### src/rtl/ladner_adder_pipe.sv
// Pipelined Ladner-Fischer prefix adder: one prefix level per register stage, global stall.
// Optional signed-overflow output enabled by defining LADNER_OVF_EN.
module ladner_adder_pipe #(
    parameter int WIDTH = 16,
    parameter int LOG2W = 4
) (
    input  logic             clk,
    input  logic             rst,
    input  logic             in_valid,
    output logic             in_ready,
    input  logic [WIDTH-1:0] a,
    input  logic [WIDTH-1:0] b,
    input  logic             cin,
    output logic             out_valid,
    input  logic             out_ready,
    output logic [WIDTH-1:0] sum,
    output logic             cout
`ifdef LADNER_OVF_EN
    ,
    output logic             ovf
`endif
);

    if (LOG2W != $clog2(WIDTH) || WIDTH < 4 || WIDTH > 64 || (WIDTH & (WIDTH - 1)) != 0) begin : g_param_check
        $error("ladner_adder_pipe: WIDTH must be a power of two in 4..64 and LOG2W == clog2(WIDTH)");
    end

    logic             adv;
    logic [LOG2W:0]   vld_q;
    logic [LOG2W:0]   cin_q;
    logic [WIDTH-1:0] p_q [0:LOG2W];
    logic [WIDTH-1:0] g_q [0:LOG2W];
    logic [WIDTH-1:0] h_q [0:LOG2W];
    logic [WIDTH-1:0] p_d [0:LOG2W];
    logic [WIDTH-1:0] g_d [0:LOG2W];

    logic [WIDTH-1:0] sum_q, sum_d;
    logic             cout_q, cout_d;
    logic             out_valid_q;

    assign adv       = !out_valid_q || out_ready;
    assign in_ready  = adv;
    assign out_valid = out_valid_q;
    assign sum       = sum_q;
    assign cout      = cout_q;

    // Entry 0 is the operand pre-processing; entry k+1 is prefix level k applied to registered entry k.
    always_comb begin
        int j;
        j      = 0;
        p_d[0] = a ^ b;
        g_d[0] = a & b;
        g_d[0][0] = (a[0] & b[0]) | ((a[0] ^ b[0]) & cin);
        for (int k = 0; k < LOG2W; k++) begin
            p_d[k+1] = p_q[k];
            g_d[k+1] = g_q[k];
            for (int i = 0; i < WIDTH; i++) begin
                if (((i >> k) & 1) == 1) begin
                    j = ((i >> (k + 1)) << (k + 1)) + (1 << k) - 1;
                    g_d[k+1][i] = g_q[k][i] | (p_q[k][i] & g_q[k][j]);
                    p_d[k+1][i] = p_q[k][i] & p_q[k][j];
                end
            end
        end
    end

    always_comb begin
        sum_d  = h_q[LOG2W] ^ {g_q[LOG2W][WIDTH-2:0], cin_q[LOG2W]};
        cout_d = g_q[LOG2W][WIDTH-1];
    end

`ifdef LADNER_OVF_EN
    logic [LOG2W:0] sa_q, sb_q;
    logic           ovf_q, ovf_d;

    assign ovf_d = (sa_q[LOG2W] == sb_q[LOG2W]) && (sum_d[WIDTH-1] != sa_q[LOG2W]);
    assign ovf   = ovf_q;

    always_ff @(posedge clk) begin
        if (adv) begin
            sa_q <= {sa_q[LOG2W-1:0], a[WIDTH-1]};
            sb_q <= {sb_q[LOG2W-1:0], b[WIDTH-1]};
        end
    end
`endif

    always_ff @(posedge clk or posedge rst) begin
        if (rst) begin
            vld_q       <= '0;
            out_valid_q <= 1'b0;
            sum_q       <= '0;
            cout_q      <= 1'b0;
`ifdef LADNER_OVF_EN
            ovf_q       <= 1'b0;
`endif
        end else if (adv) begin
            vld_q       <= {vld_q[LOG2W-1:0], in_valid};
            out_valid_q <= vld_q[LOG2W];
            // Outputs only change on a real result, so bubbles leave the last result visible.
            if (vld_q[LOG2W]) begin
                sum_q  <= sum_d;
                cout_q <= cout_d;
`ifdef LADNER_OVF_EN
                ovf_q  <= ovf_d;
`endif
            end
        end
    end

    always_ff @(posedge clk) begin
        if (adv) begin
            cin_q  <= {cin_q[LOG2W-1:0], cin};
            h_q[0] <= p_d[0];
            for (int k = 0; k <= LOG2W; k++) begin
                p_q[k] <= p_d[k];
                g_q[k] <= g_d[k];
            end
            for (int k = 0; k < LOG2W; k++) begin
                h_q[k+1] <= h_q[k];
            end
        end
    end

endmodule
### config.mk
export PLATFORM = asap7
export DESIGN_NAME = ladner_adder_pipe
export DESIGN_NICKNAME = d
export VERILOG_FILES = /design/src/rtl/ladner_adder_pipe.sv
export SDC_FILE = /design/constraint.sdc
export NUM_CORES = 1
export LEC_CHECK = 0
export BUFFER_PORTS_ARGS = -buffer_cell BUFx4_ASAP7_75t_R
export CAP_MARGIN = 5
export CELL_PAD_IN_SITES_DETAIL_PLACEMENT = 0
export CELL_PAD_IN_SITES_GLOBAL_PLACEMENT = 2
export CORE_ASPECT_RATIO = 0.7
export CORE_MARGIN = 0.5
export CORE_UTILIZATION = 43
export CORNER = BC
export CTS_CLUSTER_SIZE = 25
export DETAILED_ROUTE_END_ITERATION = 12
export GPL_TIMING_DRIVEN = 0
export PLACE_DENSITY = 0.83
export REMOVE_ABC_BUFFERS = 1
export SLEW_MARGIN = 25
export SYNTH_ARGS = -nofsm -noshare
export SYNTH_HDL_FRONTEND = slang
export SYNTH_SLANG_ARGS = --single-unit
### constraint.sdc
# times in ps, capacitances in fF
create_clock -name clk -period 180 [get_ports clk]
set_input_delay 45 -clock clk [delete_from_list [all_inputs] [get_ports clk]]
set_output_delay 45 -clock clk [all_outputs]
set_load 10 [all_outputs]
# After elaboration in Yosys (flattened, before gate mapping)

Memory sizes are Yosys's and may differ from the RTL's.
Index checks and enable logic that the tools add are counted.

Bits in registers: 28
RAM bits: 240
Bits of input ports: 37
Output and inout port bits: 19
Logic and storage cells: 116
Memories: 3

Memory list:

| memory | depth | width | read ports | clocked after Yosys merged registers in | wr ports | line | text |
|---|---|---|---|---|---|---|---|
| g_q    | 5     | 16    | 5          | 0                                       | 5        | 32   | `logic [WIDTH-1:0] g_q [0:LOG2W];` |
| h_q    | 5     | 16    | 5          | 0                                       | 5        | 33   | `logic [WIDTH-1:0] h_q [0:LOG2W];` |
| p_q    | 5     | 16    | 4          | 0                                       | 5        | 31   | `logic [WIDTH-1:0] p_q [0:LOG2W];` |

Muxes and demuxes: 2
Bitwise gates (word level): 103
Reduce and logical (&&, ||, !) cells: 3

Operator list:

| cell               | count |
|---|---|
| $and A1 B1 Y1      | 66 |
| $or A1 B1 Y1       | 33 |
| $xor A16 B16 Y16   | 2 |
| $and A16 B16 Y16   | 1 |
| $mux W1            | 2 |
| $reduce_and A2 Y1  | 1 |
| $logic_not A1 Y1   | 1 |
| $logic_or A1 B1 Y1 | 1 |
| $xor A1 B1 Y1      | 1 |

# Logic depth before layout (Yosys ltp)

Gate-level depths: netlist (run 1).

Word-level depth: 4
Gate-level depth with buffers: 6

# Worst setup path before layout (run 1)

OpenSTA, ideal clock, no wires.

Kind: register to output
From: register out_valid_q, in the netlist out_valid
To: output port in_ready
Arrival: 121.8 ps
Setup slack: 13.2 ps
Cell stages (with the launch flop): 5
Path through: DFFASRHQNx1 NOR2x2 INVx3 BUFx3 BUFx4f

Word-level cells in the longest chain between the ends: 2

Ends and longest elaborated chain:

| item                   | line | text |
|---|---|---|
| start, declared        | 39   | `logic out_valid_q;` |
| start signal, assigned | 98   | `out_valid_q <= vld_q[LOG2W];` |
| $logic_not A1 Y1       | 41   | `assign adv = !out_valid_q \|\| out_ready;` |
| $logic_or A1 B1 Y1     | 41   |  |
| end, declared          | 10   | `output logic in_ready,` |

Every way passes these cells.

# Final worst setup path (run 1)

Same ends and word-level chain as after synthesis.

==> results of run 1 <==
[cell type report]
type / count / area (sq um) / area share, %
Tap cell: 102 / 2.97 / 1.98
Inverter: 35 / 2.17 / 1.45
Timing Repair inverter: 13 / 2.23 / 1.49
Clock inverter: 1 / 0.0729 / 0.0486
Clock buffer: 39 / 5.42 / 3.62
Tie cell: 23 / 1.01 / 0.671
Timing Repair Buffer: 156 / 22.9 / 15.3
Sequential cell: 211 / 63.5 / 42.4
Multi-Input combinational cell: 457 / 49.6 / 33.1
[worst max-delay path, delay by kind of cell, from the launching register on]
kind                   cells  cell delay (ps)
buffers and inverters      5               71
flip-flops                 1               50
AND/OR/NAND/NOR            1               15
[where the power goes]
group / total [uW] / switching [uW] / internal [uW]
Combinational: 3110 / 1370 / 1750
Sequential: 3730 / 641 / 3090
Clock: 1340 / 607 / 734
[worst paths after layout]
path                                              to  cells after the start
worst max-delay path                        in_ready                      6
worst min register to register  h_q[0][54]$_DFFE_PP_                      1
worst max register to register  vld_q[0]$_DFFE_PP0P_                     11
min in group asynchronous       vld_q[0]$_DFFE_PP0P_                      2
max in group asynchronous        sum[11]$_DFFE_PP0P_                      2
worst min-delay path             g_q[0][4]$_DFFE_PP_                      3
[flip-flops by register name, indices dropped and copies added (netlist names)]
| signal | count |
|---|---|
| g_q | 80 |
| sum | 16 |
| cout | 1 |
| cin_q | 5 |
| p_q | 53 |
| out_valid | 1 |
| h_q | 50 |
| vld_q | 5 |
[kinds of logic (layout without fill, tap and decap cells)]
family                     count (synthesis)  count (layout)
AOI/OAI and AO/OA                        243             243
xor gates and xnor gates                  32              32
adders and majority gates                  1               1
buffers and inverters                     83             244
DFF                                      211             211
other                                      1              23
and+or+nand+nor                          180             181
[metrics by stage]
step	worst slack [ps]	utilization [%]	TNS, ps	cells	power, uW
after detailed placement	-175	46.2	-19593	889	6130
after CTS	-77.0	54.5	-4159	1021	8160
after global placement	-715	45.3	-121564	882	6170
final	-77.2	55.2	-6762	1037	8190
after floorplan	-518	-	-88692	725	5800
after global routing	-88.1	55.2	-8339	1037	8420
[cell usage in the layout, fill, tap and decap left out, drive strengths merged, types with 25 or more instances in the layout]
cell / Yosys / layout
AOI21: 136 / 136
BUF: 48 / 195
OA21: 25 / 25
DFFHQN: 188 / 188
INV: 35 / 47
AND2: 103 / 103
OR3: 33 / 33
AO21: 33 / 33
XOR2: 32 / 32
OA211: 32 / 32
[routing by layer]
layer,GRT usage [%],part of all wire [%],vias to the layer above
M7,0,0,-
M6,0,0,0
M5,1.49,2.2,0
M4,1.79,6.5,62
M3,17.7,49,325
M2,21.3,42,4133
M1,-,-,2823
[what timing repair did]
item / in CTS / in global routing
endpoints found under the setup margin: 226 / 226
setup buffers: 53 / 6
hold endpoints to repair: 7 / 11
resized for setup: 184 / 23
hold buffers: 7 / 13
cloned: 32 / 2
pin swaps: 22 / 8
==> flow_metrics.tcl, run 1 <==
set metrics [dict create \
    p_leak_uw 0.0957 \
    worstPathCellList "NOR2x2, BUFx16f, BUFx16f, CKINVDCx20, BUFx24, BUFx12f" \
    h-tree-depth 1 \
    path_class "flip-flop to primary output" \
    wl_m4_um 145 \
    cap_violations 0 \
    synth_ff_type "DFFHQNx1" \
    ios 56 \
    clock-sinks 211 \
    synth_compound_area_share_pct 23.0 \
    crit_arrival_ps 212 \
    clock_path_buffers 3 \
    dpl.hpwl_um 1040 \
    synth_most_common_cell "DFFHQNx1" \
    startpoint_type "flip-flop" \
    fillers 1244 \
    startpoint "out_valid$_DFFE_PP0P_" \
    synth_adder_area_share_pct 0.112 \
    gp_congestion 0.504 \
    drv_slew 0 \
    worst_ir_drop_vdd_uv 12900 \
    hp-start "b[4]" \
    period_minus_slack_ps 257 \
    start_util_pct 43.3 \
    grt_overflow 0 \
    cts_inserted_buffers 24 \
    finalWorstSetupSlack_ps -77.2 \
    grt_pass1_wl_um 3480 \
    synth_top_area_cell "DFFHQNx1" \
    async_flop_share_pct 10.9 \
    cp_slowest_cell "DFFASRHQNx1" \
    hold_slack_ps 3.37 \
    placed_cell_area_sq_um 125 \
    synth_comb_area_leader "compound AO/OA/AOI/OAI gates" \
    die_area_sq_um 308 \
    yosys.area_share.simple_pct 13.5 \
    clkLatencyLatePin_ps 70 \
    tightest_slew_ps 160 \
    synth.yosys.seq_area_share_pct 54.0 \
    slowest_delay_ps 50 \
    fmax_mhz 3890 \
    synth.top_cell.area_share_pct 46.6 \
    grt_util_all_layers_pct 8.69 \
    hold_class "input pin to flip-flop" \
    core-area_sq_um 271 \
    power.density_nw_per_um2 54600 \
    synth_area_leaders "DFFHQNx1 (47%), AOI21x1 (13%), AND2x2 (7.7%)" \
    wire_per_inst_um 2.16 \
    r2r_start "out_valid$_DFFE_PP0P_" \
    setup_viol_count_final 226 \
    ys_warn_count 2 \
    drt_first_iter_violations 152 \
    report.final.hold_viol_count 0 \
    drcViolationCount 0 \
    wl_m3_um 1090 \
    path_max_fanout 2 \
    num_vias 7343 \
    drt_wl_total_um 2240 \
    crit_path_frequent_cell "BUFx16f" \
    port_buffers 55 \
    cts.clk_slew.worst_paths_ps 12 \
    skew_ps 4.42 \
    syn_avg_cell_area_sq_um 0.157 \
    violations "setup timing" \
    fin_nets 958 \
    relSlewSlack_pct 49.9 \
    clockRootBuffer "BUFx4" \
    syn-instance-count 751 \
    rsz0062_at_grt "true" \
    synth-xor-area-share_pct 4.36 \
    ys_seq_elements 211 \
    fp.dieW_um 20.8 \
    grt_max_degree 27 \
    antenna_cells 0 \
    num_rows 51 \
    cts_tree "built" \
    synth_common_cells "DFFHQNx1 (188), AOI21x1 (136), AND2x2 (103)" \
    drive_above_1_share_pct 44.4 \
    status "finished, violations left" \
    die_h_um 14.8 \
    required_ps 135 \
    ant_nets 0 \
    synthToLayoutAreaGrowth_pct 27.4 \
    synth_area_sq_um 118 \
    r2r_slack_ps -50 \
    grt_pass1_vias 7059 \
    post-route-period-util_pct 143 \
    drt-vias-per-instance 7.08 \
    drt-pass1-iter-count 4 \
    wl_m2_um 946 \
    endpoint_kind "primary output" \
    final_cell_area_sq_um 150 \
    synth_cell_types 22 \
]
(Power assumes the default switching activity.)
==> run 2: changes to the inputs <==
SLEW_MARGIN = 20   (was 25)
TNS_END_PERCENT = 20   (was default)
==> flow_metrics.tcl, run 2 (synthesis results as in run 1) <==
set metrics [dict create \
    multiInputGateArea_sq_um 48.3 \
    cts_inserted_buffers 23 \
    violations "setup timing" \
    endpoint_kind "primary output" \
    slowest_delay_ps 49 \
    drt_wl_total_um 2000 \
    die_area_sq_um 308 \
    startpoint_type "flip-flop" \
    tightest_slew_ps 160 \
    p_leak_uw 0.0880 \
    report.final.hold_viol_count 0 \
    num_rows 51 \
    mostFrequentLayoutCells "DFFHQNx1 (188), AOI21x1 (136), AND2x2 (101)" \
    fp.dieW_um 20.8 \
    grt_util_all_layers_pct 7.51 \
    dpl.hpwl_um 1040 \
    path_max_fanout 2 \
    wire_per_inst_um 2.01 \
    drt-pass1-iter-count 3 \
    port_buffers 55 \
    drive_above_1_share_pct 42.4 \
    synthToLayoutAreaGrowth_pct 20.9 \
    h-tree-depth 1 \
    clock_path_buffers 3 \
    regMostFlops "g_q" \
    drv_slew 0 \
    crit_path_frequent_cell "BUFx16f" \
    cap_violations 0 \
    relSlewSlack_pct 50.0 \
    worst_ir_drop_vdd_uv 11300 \
    fin_tns_setup_ps -4329 \
    worstPathCellList "NOR2x2, BUFx16f, BUFx16f, CKINVDCx20, BUFx24, BUFx12f" \
    p_total_uw 7760 \
    placed_cell_area_sq_um 125 \
    fmax_mhz 3860 \
    ios 56 \
    ant_nets 0 \
    wl_m4_um 114 \
    fin_nets 920 \
    drcViolationCount 0 \
    crit_arrival_ps 214 \
    rsz0062_at_grt "true" \
    final_common_cell "DFFHQNx1" \
    wl_m2_um 886 \
    fillers 1282 \
    clock-sinks 211 \
    path_class "flip-flop to primary output" \
    clockRootBuffer "BUFx4" \
    ff_latch_area_sq_um 63.5 \
    fin_cells 995 \
    power.density_nw_per_um2 54500 \
    largest_reg_flops 80 \
    hold_class "input pin to flip-flop" \
    clkLatencyLatePin_ps 69 \
    wl_m3_um 948 \
    grt_pass1_wl_um 3090 \
    grt_max_degree 52 \
    num_vias 6914 \
    skew_ps 4.48 \
    period_minus_slack_ps 259 \
    drt-vias-per-instance 6.95 \
    largestRegisters "g_q (80), p_q (53), h_q (50)" \
    required_ps 135 \
    cts_tree "built" \
    drt_first_iter_violations 129 \
    cts.clk_slew.worst_paths_ps 12 \
    top_layer_used "M5" \
    finalWorstSetupSlack_ps -78.9 \
    antenna_cells 0 \
    gp_congestion 0.504 \
    grt_overflow 0 \
    die_h_um 14.8 \
    cp_slowest_cell "DFFASRHQNx1" \
    setup_viol_count_final 226 \
    utilization_pct 52.4 \
    start_util_pct 43.3 \
    grt_pass1_vias 6521 \
    status "finished, violations left" \
    final_cell_area_sq_um 142 \
    place_inst 889 \
    core-area_sq_um 271 \
    post-route-period-util_pct 144 \
]
run 2: changes by cell type in the layout (fill, tap and decap cells not counted), moves of 6 or more:
cell and change:
INVx1 -7, AND2x4 -20, INVx2 +7, BUFx2 -6, BUFx12f -9, BUFx6f -9
AND2x2 +20
run 2: worst paths after layout:
path	from	endpoint	slack, ps	depth (start not counted)
max	out_valid$_DFFE_PP0P_	in_ready	-79	6
min	a[1]	g_q[0][1]$_DFFE_PP_	4	3
max reg2reg	out_valid$_DFFE_PP0P_	g_q[1][1]$_DFFE_PP_	-40	10
min reg2reg	g_q[3][1]$_DFFE_PP_	g_q[4][1]$_DFFE_PP_	33	1
max in group asynchronous	rst	sum[3]$_DFFE_PP0P_	132	2
min in group asynchronous	rst	vld_q[0]$_DFFE_PP0P_	16	2
run 2: critical path: cells and delay by family, from the launching register on:
kind / cells / cell delay (ps)
DFF: 1 / 49
and+or+nand+nor: 1 / 14
buffers and inverters: 5 / 71
run 2: final cells by class:
class,instances,area share [%]
Multi-Input combinational cell,457,34.0
Inverter,35,1.60
Sequential cell,211,44.7
Tap cell,102,2.09
Timing Repair Buffer,128,13.0
Clock buffer,35,3.35
Timing Repair inverter,4,0.574
Tie cell,23,0.707
run 2: per-stage QoR:
| stage | hold WS [ps] | setup slack (ps) |
|---|---|---|
| after global placement | 34.1 | -715 |
| after CTS | 0.682 | -78.2 |
| after global routing | 0.0745 | -89.7 |
| after detailed placement | 34.5 | -172 |
| final | 4.09 | -78.9 |
| after floorplan | 33.3 | -518 |
run 2: timing repair:
item,CTS,global route
setup buffers,9,26
pin swaps,3,16
hold buffers,3,12
gates cloned,11,11
resized for setup,70,50
endpoints found under the hold margin,3,10
setup endpoints to repair,226,226
run 2: power breakdown:
part / internal, uW / total [uW] / switching (uW)
combinational: 1560 / 2820 / 1270
clock: 637 / 1220 / 580
sequential: 3090 / 3720 / 625
run 2: layer usage:
metal / global-route usage (%) / vias to the layer above
M3: 14.8 / 263
M1: - / 2743
M2: 18.5 / 3839
M7: 0 / -
M5: 1.69 / 0
M6: 0 / 0
M4: 1.63 / 69
==> run 3: changes to the inputs <==
CORE_MARGIN = default   (was 0.5)
CORE_UTILIZATION = 38   (was 43)
PLACE_DENSITY = 0.78   (was 0.83)
clock period = 209 ps   (was 180 ps; I/O delays follow)
==> flow_metrics.tcl, run 3 (synthesis results as in run 1) <==
set metrics [dict create \
    worst_ir_drop_vdd_uv 17000 \
    tightest_slew_ps 151 \
    drt_wl_total_um 1870 \
    hold_class "input pin to flip-flop" \
    drt-pass1-iter-count 3 \
    largest_reg_flops 80 \
    place_inst 896 \
    grt_pass1_vias 6424 \
    port_buffers 55 \
    die_area_sq_um 385 \
    relSlewSlack_pct 52.8 \
    drive_above_1_share_pct 37.2 \
    post-route-period-util_pct 118 \
    report.final.hold_viol_count 0 \
    violations "setup timing" \
    path_class "flip-flop to primary output" \
    grt_max_degree 46 \
    seq_power_share_pct 49.1 \
    gp_congestion 0.506 \
    wl_m2_um 849 \
    antenna_cells 0 \
    placed_cell_area_sq_um 126 \
    final_common_cell "DFFHQNx1" \
    fin_nets 867 \
    core-area_sq_um 305 \
    ios 56 \
    dpl.hpwl_um 1100 \
    switchingPower_uw 2070 \
    startpoint_type "flip-flop" \
    required_ps 157 \
    regMostFlops "g_q" \
    final_cell_area_sq_um 134 \
    drv_slew 0 \
    top_layer_used "M5" \
    ant_nets 0 \
    cts_tree "built" \
    clock_path_buffers 3 \
    netSwitchingFraction_pct 31.9 \
    mostFrequentLayoutCells "DFFHQNx1 (188), AOI21x1 (136), AND2x2 (100)" \
    cap_violations 0 \
    p_comb_share_pct 32.7 \
    wl_m4_um 106 \
    status "finished, violations left" \
    wire_per_inst_um 1.96 \
    fin_cells 952 \
    largestRegisters "g_q (80), p_q (53), h_q (50)" \
    cts.clk_slew.worst_paths_ps 12 \
    clockRootBuffer "BUFx4" \
    fmax_mhz 4060 \
    finalWorstSetupSlack_ps -37.4 \
    grt_overflow 0 \
    skew_ps 4.39 \
    drcViolationCount 0 \
    p_leak_uw 0.0805 \
    cts_inserted_buffers 24 \
    drt_first_iter_violations 125 \
    num_vias 6470 \
    endpoint_kind "primary output" \
    grt_util_all_layers_pct 5.98 \
    wl_m3_um 845 \
    die_h_um 16.7 \
    grt_pass1_wl_um 3090 \
    h-tree-depth 1 \
    fp.dieW_um 23.0 \
    start_util_pct 38.5 \
    synthToLayoutAreaGrowth_pct 13.9 \
    internal_power_uw 4420 \
    crit_arrival_ps 194 \
    num_rows 54 \
    setup_viol_count_final 25 \
    rsz0062_at_grt "true" \
    p_clk_share_pct 18.2 \
    drt-vias-per-instance 6.80 \
    clock-sinks 211 \
    period_minus_slack_ps 246 \
    power.density_nw_per_um2 48400 \
    clkLatencyLatePin_ps 70 \
    path_max_fanout 3 \
]
==> run 3: worst max-delay path, cell delays in order (launching register included) <==
cell	delay, ps
DFFASRHQNx1	48
NOR2x2	17
BUFx12f	18
CKINVDCx16	6
BUFx16f	13
BUFx12f	15
==> run 3: per-layer routing <==
layer	vias to the layer above	track usage, %
M2	3594	14.9
M1	2641	-
M5	0	1.32
M7	-	0
M3	169	11.2
M4	66	1.87
M6	0	0
==> run 3: path summary, 6_finish.rpt <==
check	from	depth (start not counted)	slack, ps	end
setup / recovery	out_valid$_DFFE_PP0P_	5	-37	in_ready
hold / removal	a[15]	3	9	g_q[0][15]$_DFFE_PP_
setup reg to reg	out_valid$_DFFE_PP0P_	7	-32	g_q[1][13]$_DFFE_PP_
hold reg to reg	h_q[0][46]$_DFFE_PP_	1	33	h_q[0][62]$_DFFE_PP_
max in group asynchronous	rst	2	157	sum[3]$_DFFE_PP0P_
min in group asynchronous	rst	2	25	vld_q[2]$_DFFE_PP0P_
==> run 3: final cells by class <==
| type | instances | area (sq um) |
|---|---|---|
| fill | 1384 | 171 |
| sequential | 211 | 63.5 |
| multi-input combinational | 457 | 48.4 |
| timing repair buffer | 77 | 10.2 |
| clock buffer | 36 | 5.37 |
| tap | 108 | 3.15 |
| inverter | 35 | 1.94 |
| tie | 23 | 1.01 |
| clock inverter | 4 | 0.292 |
| timing repair inverter | 1 | 0.117 |
==> run 3: repair_timing <==
action | in CTS | in global routing
hold buffers | 2 | 0
setup buffers | 8 | 0
endpoints found under the hold margin | 2 | 0
gates resized for setup | 16 | 13
cloned | 7 | 0
pin swaps | 1 | 1
endpoints found under the setup margin | 183 | 162
==> run 3: power groups by stage <==
stage / logic [uW] / registers, uW / clock network (uW)
after floorplan: 1820 / 3170 / 0
after global placement: 2140 / 3220 / 0
after detailed placement: 2040 / 3240 / 0
after CTS: 2130 / 3190 / 1200
after global routing: 2220 / 3230 / 1250
final: 2120 / 3180 / 1180
==> run 3: stage by stage <==
stage	utilization (%)	worst slack (ps)	TNS [ps]	power (uW)	hold slack (ps)
3_5_place_dp	41.1	-124	-9905	5280	34.4
3_3_place_gp	40.3	-712	-121473	5360	34.0
6_report	43.9	-37.4	-352	6490	9.42
5_1_grt	43.9	-51.3	-568	6700	3.42
4_1_cts	43.8	-51.3	-395	6520	6.58
2_1_floorplan	-	-489	-82551	4990	33.3
